## src/rtl/pipeline_ctrl.sv

```systemverilog
// pipeline_ctrl: hazard and sequencing controller for a 5-stage pipeline.
// It generates the stage enables, flushes and holds. It runs the req/ack
// handshake with a variable-latency data memory, redirects the PC on branches
// resolved in MEM, and counts stall cycles.
module pipeline_ctrl #(
    parameter int TIMEOUT = 64,
    parameter int CNT_W   = 16
) (
    input  logic             clock,
    input  logic             reset,
    input  logic [4:0]       id_rs,
    input  logic [4:0]       id_rt,
    input  logic             idex_memRead,
    input  logic [4:0]       idex_rd,
    input  logic             exmem_memRead,
    input  logic             exmem_memWrite,
    input  logic             exmem_branch,
    input  logic             exmem_ZF,
    input  logic             exmem_BNE,
    input  logic [6:0]       exmem_branchAddress,
    input  logic             mem_ack,
    output logic             pc_write,
    output logic             pc_src,
    output logic [6:0]       branch_target,
    output logic             ifid_write,
    output logic             ifid_flush,
    output logic             idex_flush,
    output logic             exmem_flush,
    output logic             pipe_hold,
    output logic             memwb_bubble,
    output logic             mem_req,
    output logic             mem_error,
    output logic [CNT_W-1:0] stall_count
);

    localparam int WCNT_W = $clog2(TIMEOUT + 1);

    typedef enum logic [1:0] {
        S_RUN  = 2'd0,
        S_WAIT = 2'd1,
        S_ERR  = 2'd2
    } state_t;

    state_t            r_state;
    logic [WCNT_W-1:0] r_wait_cnt;
    logic              r_mem_error;
    logic [CNT_W-1:0]  r_stall_count;

    logic w_memop;
    logic w_taken;
    logic w_load_use;
    logic w_freeze;
    logic w_eval;
    logic w_req;

    assign branch_target = exmem_branchAddress;
    assign mem_error     = r_mem_error;
    assign stall_count   = r_stall_count;

    // Classify the cycle: frozen on memory, or free to evaluate branch/load-use.
    always_comb begin
        w_memop    = exmem_memRead | exmem_memWrite;
        w_taken    = exmem_branch & (exmem_ZF ^ exmem_BNE);
        w_load_use = idex_memRead && (idex_rd != 5'd0) &&
                     ((idex_rd == id_rs) || (idex_rd == id_rt));
        w_freeze   = 1'b0;
        w_eval     = 1'b0;
        w_req      = 1'b0;
        case (r_state)
            S_RUN: begin
                w_req = w_memop;
                if (w_memop && !mem_ack) begin
                    w_freeze = 1'b1;
                end else begin
                    w_eval = 1'b1;
                end
            end
            S_WAIT: begin
                w_req = 1'b1;
                if (!mem_ack) begin
                    w_freeze = 1'b1;
                end else begin
                    w_eval = 1'b1;
                end
            end
            S_ERR: begin
                w_freeze = 1'b1;
            end
            default: begin
                w_freeze = 1'b1;
            end
        endcase
    end

    // Drive the pipeline controls; reset overrides everything asynchronously.
    always_comb begin
        pc_write     = 1'b1;
        pc_src       = 1'b0;
        ifid_write   = 1'b1;
        ifid_flush   = 1'b0;
        idex_flush   = 1'b0;
        exmem_flush  = 1'b0;
        pipe_hold    = 1'b0;
        memwb_bubble = 1'b0;
        mem_req      = 1'b0;
        if (reset) begin
            pc_write     = 1'b0;
            ifid_write   = 1'b0;
            ifid_flush   = 1'b1;
            idex_flush   = 1'b1;
            exmem_flush  = 1'b1;
            memwb_bubble = 1'b1;
        end else begin
            mem_req = w_req;
            if (w_freeze) begin
                pc_write     = 1'b0;
                ifid_write   = 1'b0;
                pipe_hold    = 1'b1;
                memwb_bubble = 1'b1;
            end else if (w_eval && w_taken) begin
                // A taken branch squashes the three younger instructions.
                pc_src      = 1'b1;
                ifid_flush  = 1'b1;
                idex_flush  = 1'b1;
                exmem_flush = 1'b1;
            end else if (w_eval && w_load_use) begin
                // Hold PC and IF/ID for one cycle and insert a single bubble.
                pc_write   = 1'b0;
                ifid_write = 1'b0;
                idex_flush = 1'b1;
            end else begin
                pc_write = 1'b1;
            end
        end
    end

    // Memory handshake sequencing, wait counter and sticky timeout flag.
    always_ff @(posedge clock or posedge reset) begin
        if (reset) begin
            r_state     <= S_RUN;
            r_wait_cnt  <= '0;
            r_mem_error <= 1'b0;
        end else begin
            case (r_state)
                S_RUN: begin
                    if (w_memop && !mem_ack) begin
                        r_state    <= S_WAIT;
                        r_wait_cnt <= WCNT_W'(1);
                    end else begin
                        r_state    <= S_RUN;
                    end
                end
                S_WAIT: begin
                    if (mem_ack) begin
                        r_state    <= S_RUN;
                        r_wait_cnt <= '0;
                    end else if (r_wait_cnt == WCNT_W'(TIMEOUT)) begin
                        r_state     <= S_ERR;
                        r_mem_error <= 1'b1;
                    end else begin
                        r_wait_cnt <= r_wait_cnt + WCNT_W'(1);
                    end
                end
                S_ERR: begin
                    r_state <= S_ERR;
                end
                default: begin
                    r_state <= S_RUN;
                end
            endcase
        end
    end

    // Saturating count of cycles in which the PC did not advance.
    always_ff @(posedge clock or posedge reset) begin
        if (reset) begin
            r_stall_count <= '0;
        end else if (!pc_write && (r_stall_count != {CNT_W{1'b1}})) begin
            r_stall_count <= r_stall_count + CNT_W'(1);
        end else begin
            r_stall_count <= r_stall_count;
        end
    end

endmodule

```

## config.mk

```make
export PLATFORM = ihp-sg13g2
export DESIGN_NAME = pipeline_ctrl
export DESIGN_NICKNAME = d
export VERILOG_FILES = /design/src/rtl/pipeline_ctrl.sv
export SDC_FILE = /design/constraint.sdc
export NUM_CORES = 1
export LEC_CHECK = 0
export BUFFER_PORTS_ARGS = -buffer_cell sg13g2_buf_2
export CORE_MARGIN = 18
export CORE_UTILIZATION = 45
export CTS_BUF_LIST = sg13g2_buf_2 sg13g2_buf_4 sg13g2_buf_8
export CTS_CLUSTER_DIAMETER = 60
export DETAILED_ROUTE_END_ITERATION = 8
export PLACE_DENSITY_LB_ADDON = 0.15
export SYNTH_ARGS = -nofsm -noshare
export SYNTH_HDL_FRONTEND = slang
export SYNTH_SLANG_ARGS = --single-unit
```

## constraint.sdc

```tcl
create_clock -name clock -period 1.3 [get_ports clock]
set_input_delay 0.26 -clock clock [delete_from_list [all_inputs] [get_ports clock]]
set_output_delay 0.26 -clock clock [all_outputs]
set_load 0.01 [all_outputs]
```

==> results of run 1 <==
==> cells in the mapped netlist (all sizes together) (4+ instances only) <==
library cell,n
and2,5
nand2b,4
nor3,4
xnor2,16
nor4,6
nor2,17
inv,10
xor2,15
nand3,12
nand2,12
buf,11
dfrbpq,26
nand4,7
o21ai,9
==> routing by layer <==
layer / track usage, % / up-vias / share of wire [%]
Metal4: 0.1130 / 0 / 0.92
Metal2: 14.65 / 663 / 50
Metal5: 0 / - / 0
Metal1: - / 741 / -
Metal3: 10.25 / 15 / 49
==> logic make-up (layout without fill, tap and decap cells) <==
family	count (synthesis)	in the layout	share of synthesized area (%)
AND/OR/NAND/NOR	72	72	24.06
buffers and inverters	21	101	5.228
multiplexers	1	1	0.6703
AO/OA/AOI/OAI	17	17	6.366
XOR/XNOR	31	31	16.62
flip-flops	26	26	47.05
==> worst max path at each step <==
stage                 endpoint  slack, ns
6_report            idex_flush       0.02
5_1_grt         stall_count[9]      -0.05
4_1_cts               pc_write       0.01
3_5_place_dp   stall_count[11]      -0.12
3_3_place_gp   stall_count[10]      -0.06
2_1_floorplan   stall_count[9]       0.05
==> layout make-up <==
class / count / area, um2 / share of cell area [%]
Clock buffer: 5 / 72.58 / 2.034
Clock inverter: 2 / 10.89 / 0.3050
Inverter: 10 / 54.43 / 1.525
Multi-Input combinational cell: 121 / 1317 / 36.91
Sequential cell: 26 / 1277 / 35.79
Timing Repair Buffer: 84 / 836.4 / 23.44
==> power by group <==
part	switching, mW	total (mW)	internal (mW)
combinational	0.250	0.498	0.248
clock	0.161	0.308	0.147
sequential	0.0395	1.29	1.25
total	0.451	2.10	1.65
==> what timing repair did <==
action                                  4_1_cts  5_1_grt
pin swaps                                     3       24
setup buffers                                 1        5
hold endpoints to repair                      0        0
endpoints found under the setup margin        5       18
gates resized for setup                       3       13
==> worst max-delay path, cell delays in order <==
cell     delay (ns)
buf_16         0.06
xor2_1         0.11
nor3_2         0.10
a22oi_1        0.10
buf_2          0.10
o21ai_1        0.10
a21o_1         0.12
buf_2          0.08
==> through the flow <==
step	total power [mW]	util (%)	cell area [um2]	setup WS, ns
after detailed placement	1.777	56.24	3286	-0.1228
after global placement	1.754	56.24	3286	-0.05896
after global routing	2.206	61.09	3569	-0.05377
final	2.098	61.09	3569	0.01512
after floorplan	1.547	-	2707	0.04996
after CTS	2.086	58.04	3391	0.01429
==> flip-flops by register name, indices dropped and copies added (netlist names) <==
name,flops
r_wait_cnt,7
r_state,2
mem_error,1
stall_count,16
==> impl_metrics.py, run 1 <==
metrics = {
    "outcome": {
        "status": "completed",
    },
    "synthesis": {
        "synth_top_area_cell": "dfrbpq_1",
        "synth_top_area_share_pct": 47.05,
        "synth_nets": 199,
        "ys.flop_type": "dfrbpq_1",
        "synthDistinctLibCells": 25,
        "ys_seq_area_share_pct": 47.05,
        "avgSynthCellArea_um2": 16.11,
        "synth_area_leaders": "dfrbpq_1 (47%), xnor2_1 (8.6%), xor2_1 (8.0%)",
        "synth-seq-cells": 26,
        "syn_area_um2": 2707,
        "syn_inst": 168,
        "yosysWarnings": 1,
    },
    "clocking": {
        "clk_latency_ns": 0.19,
        "cts_tree": "done",
        "holdBufCountCts": 0,
        "h-tree-depth": 2,
        "clk_transition_reported_paths_ns": 0.05,
        "cts_root_buffer": "buf_4",
        "cts_made_buffers": 5,
        "cts.sinks": 26,
        "clockBufferDepth": 2,
    },
    "placement": {
        "dpl.hpwl_mm": 4.614,
        "gp_congestion": 0.5355,
        "port_buffers": 49,
        "place_inst": 236,
    },
    "drt": {
        "drcViolationCount": 0,
        "routed_wl_mm": 5.628,
        "drt_first_pass_iters": 4,
        "vias": 1419,
        "drt-wirelength-per-cell_um": 22.69,
        "route.metal4.wl_um": 52,
        "wl_metal3_mm": 2.756,
        "ant_nets": 0,
        "drt-metal2-wl_mm": 2.819,
        "viasPerCell": 5.722,
        "drt_iter0_drc": 87,
    },
    "job": {
        "max_cap_viol_count": 0,
    },
    "die": {
        "start_util_pct": 46.34,
        "taps": 0,
        "dieArea_um2": 12900,
        "die_width_um": 113.6,
        "io_pins": 64,
        "core_area_um2": 5842,
        "die_h_um": 113.6,
        "rows": 20,
    },
    "hold_path": {
        "min_from": "mem_ack",
        "hold_class": "primary input to flip-flop",
        "min_path_cells": 2,
        "min_to": "r_state[0]",
    },
    "sta": {
        "tns_ns": 0,
        "clock-skew-final_ns": 0.005101,
        "finalCritPeriodShare_pct": 98.84,
        "grt_setup_unrepaired": "yes",
        "period_needed_ns": 1.285,
        "drv_fanout": 0,
        "worst_pin_slew_ns": 0.2548,
        "slew_violations": 0,
        "setup_viol_count_final": 0,
        "whs_ns": 0.2471,
        "hold_viol": 0,
        "max-slew-margin-rel_pct": 89.84,
        "fmaxAchievable_mhz": 778.3,
    },
    "final_layout": {
        "nets": 279,
        "areaGrowthSynthToFinish_pct": 31.84,
        "layout_common_cells": "buf_2 (47), buf_1 (31), dfrbpq_1 (24)",
        "drive_gt1_share_pct": 26.61,
        "n_antenna_cell": 0,
        "final_common_cell": "buf_2",
        "final_cells": 248,
        "fillers": 319,
    },
    "pwr": {
        "powerDensity_nw_per_um2": 587.7,
        "p_leak_nw": 161.6,
        "ir_worst_vdd_v": 0.01037,
    },
    "critical_path": {
        "rr_startpoint": "stall_count[3]",
        "rrSetupSlack_ns": 0.07,
        "critPathLaunch": "id_rt[1]",
        "critPathKind": "primary input to output port",
        "worstPathArrival_ns": 1.02,
        "cp.required_ns": 1.04,
        "r2r_cells": 7,
        "start_kind": "primary input",
        "critPathMaxFanout": 2,
        "worst_setup_path_end_kind": "output port",
        "rr_endpoint": "stall_count[11]",
    },
    "global_route": {
        "grt_pass1_vias": 1503,
        "grt_max_degree": 9,
        "track_usage_pct": 6.125,
        "antenna_found_initial": 0,
        "overflow": 0,
        "grt_pass1_wl_mm": 8.928,
    },
}
No activity file was read; power rests on OpenSTA's default activity.
==> inputs of run 2 (changes only) <==
--- a/config.mk
+++ b/config.mk
@@ -6,12 +6,14 @@
 export NUM_CORES = 1
 export LEC_CHECK = 0
 export BUFFER_PORTS_ARGS = -buffer_cell sg13g2_buf_2
+export CORE_ASPECT_RATIO = 1.5
 export CORE_MARGIN = 18
 export CORE_UTILIZATION = 45
 export CTS_BUF_LIST = sg13g2_buf_2 sg13g2_buf_4 sg13g2_buf_8
 export CTS_CLUSTER_DIAMETER = 60
 export DETAILED_ROUTE_END_ITERATION = 8
 export PLACE_DENSITY_LB_ADDON = 0.15
+export REMOVE_ABC_BUFFERS = 1
 export SYNTH_ARGS = -nofsm -noshare
 export SYNTH_HDL_FRONTEND = slang
 export SYNTH_SLANG_ARGS = --single-unit
==> impl_metrics.py, run 2 (synthesis results as in run 1) <==
metrics = {
    "clocking": {
        "clockBufferDepth": 2,
        "cts_tree": "done",
        "cts.sinks": 26,
        "cts_root_buffer": "buf_4",
        "h-tree-depth": 2,
        "clk_transition_reported_paths_ns": 0.05,
        "holdBufCountCts": 0,
        "cts_made_buffers": 5,
        "clk_latency_ns": 0.20,
    },
    "drt": {
        "route.metal4.wl_um": 122,
        "drt-wirelength-per-cell_um": 22.83,
        "vias": 1387,
        "viasPerCell": 5.570,
        "wl_metal3_mm": 1.901,
        "ant_nets": 0,
        "drcViolationCount": 0,
        "drt_iter0_drc": 84,
        "drt-metal2-wl_mm": 3.660,
        "drt_first_pass_iters": 4,
        "routed_wl_mm": 5.684,
    },
    "hold_path": {
        "min_path_cells": 1,
        "min_from": "mem_error",
        "min_to": "mem_error",
        "hold_class": "flip-flop to flip-flop",
    },
    "final_layout": {
        "areaGrowthSynthToFinish_pct": 34.72,
        "postLayoutCellArea_um2": 3647,
        "n_antenna_cell": 0,
        "drive_gt1_share_pct": 27.71,
        "final_common_cell": "buf_2",
        "layout_common_cells": "buf_2 (46), buf_1 (30), dfrbpq_1 (23)",
        "nets": 280,
        "largest_reg_flops": 16,
    },
    "critical_path": {
        "start_kind": "primary input",
        "path_cells": "buf_8, xor2_1, nor3_2, a22oi_1, buf_2, o21ai_1, a21o_1, buf_2",
        "rr_startpoint": "stall_count[7]",
        "slowest_delay_ns": 0.12,
        "worst_setup_path_end_kind": "output port",
        "cp.required_ns": 1.04,
        "critPathKind": "primary input to output port",
        "critPathLaunch": "id_rt[1]",
        "critPathTopFamily": "compound AO/OA/AOI/OAI gates",
        "rrSetupSlack_ns": 0.05,
        "cp_num_buf_inv": 3,
        "worstPathArrival_ns": 1.05,
        "critPathMaxFanout": 2,
        "cp_slowest_cell": "xor2_1",
        "r2r_cells": 8,
        "rr_endpoint": "stall_count[8]",
        "crit_top_cell": "buf_2",
    },
    "die": {
        "rows": 24,
        "core_area_um2": 5704,
        "die_width_um": 99.33,
        "io_pins": 64,
        "taps": 0,
        "die_h_um": 131.0,
        "dieArea_um2": 13010,
        "start_util_pct": 47.46,
    },
    "outcome": {
        "status": "complete, but fails checks",
        "failed_checks": "setup timing",
    },
    "sta": {
        "drv_fanout": 0,
        "fmaxAchievable_mhz": 760.9,
        "finalCritPeriodShare_pct": 101.1,
        "grt_setup_unrepaired": "yes",
        "hold_viol": 0,
        "worst_slack_ns": -0.01421,
        "setup_viol_count_final": 1,
        "max-slew-margin-rel_pct": 89.35,
        "period_needed_ns": 1.314,
        "clock-skew-final_ns": 0.003797,
        "slew_violations": 0,
        "tns_ns": -0.01421,
        "worst_pin_slew_ns": 0.2672,
    },
    "pwr": {
        "ir_worst_vdd_v": 0.008648,
        "p_leak_nw": 150.7,
        "powerDensity_nw_per_um2": 580.7,
    },
    "global_route": {
        "overflow": 0,
        "grt_pass1_vias": 1372,
        "grt_pass1_wl_mm": 8.503,
        "antenna_found_initial": 0,
        "track_usage_pct": 6.019,
        "grt_max_degree": 9,
    },
    "placement": {
        "dpl.hpwl_mm": 4.540,
        "port_buffers": 49,
        "place_area_um2": 3304,
        "gp_congestion": 0.4750,
    },
    "job": {
        "max_cap_viol_count": 0,
    },
}
[run 2: repair_timing]
action	4_1_cts	5_1_grt
setup buffers	2	4
endpoints found under the setup margin	6	17
resized for setup	4	17
pin swaps	4	15
[run 2: layout make-up]
type | count | area, um2
timing repair buffer | 85 | 912.6
clock inverter | 2 | 10.89
multi-input combinational | 121 | 1317
clock buffer | 5 | 72.58
fill | 303 | 2058
inverter | 10 | 54.43
sequential | 26 | 1279
[run 2: worst max path at each step]
stage / depth (start not counted) / end / slack (ns)
after floorplan: 6 / stall_count[10] / -0.1
after global placement: 9 / stall_count[13] / -0.04
after detailed placement: 9 / stall_count[4] / -0.08
after CTS: 8 / idex_flush / 0.0007
after global routing: 8 / idex_flush / -0.07
final: 8 / idex_flush / -0.01
[run 2: per-layer routing]
layer   GRT usage [%]  up-vias  share of wire [%]
Metal1              -      744                  -
Metal3          7.877       30                 33
Metal2          17.10      613                 64
Metal4              0        0                2.1
Metal5              0        -                  0
[run 2: power by group]
group          total [mW]  internal [mW]  switching (mW)
logic               0.508          0.257           0.250
registers            1.29           1.25          0.0404
clock network       0.318          0.147           0.171
[run 2: per-stage QoR]
stage               std cells  setup slack [ns]  hold WS, ns  power, mW  util (%)
detailed placement        236          -0.07718       0.2802      1.776     57.92
CTS                       245         0.0007325       0.2936      2.095     60.24
floorplan                 157          -0.09879       0.2911      1.536         -
global placement          236          -0.03633       0.2742      1.758     57.92
finish                    249          -0.01421       0.2885      2.118     63.93
global route              249          -0.07110       0.3013      2.222     63.93
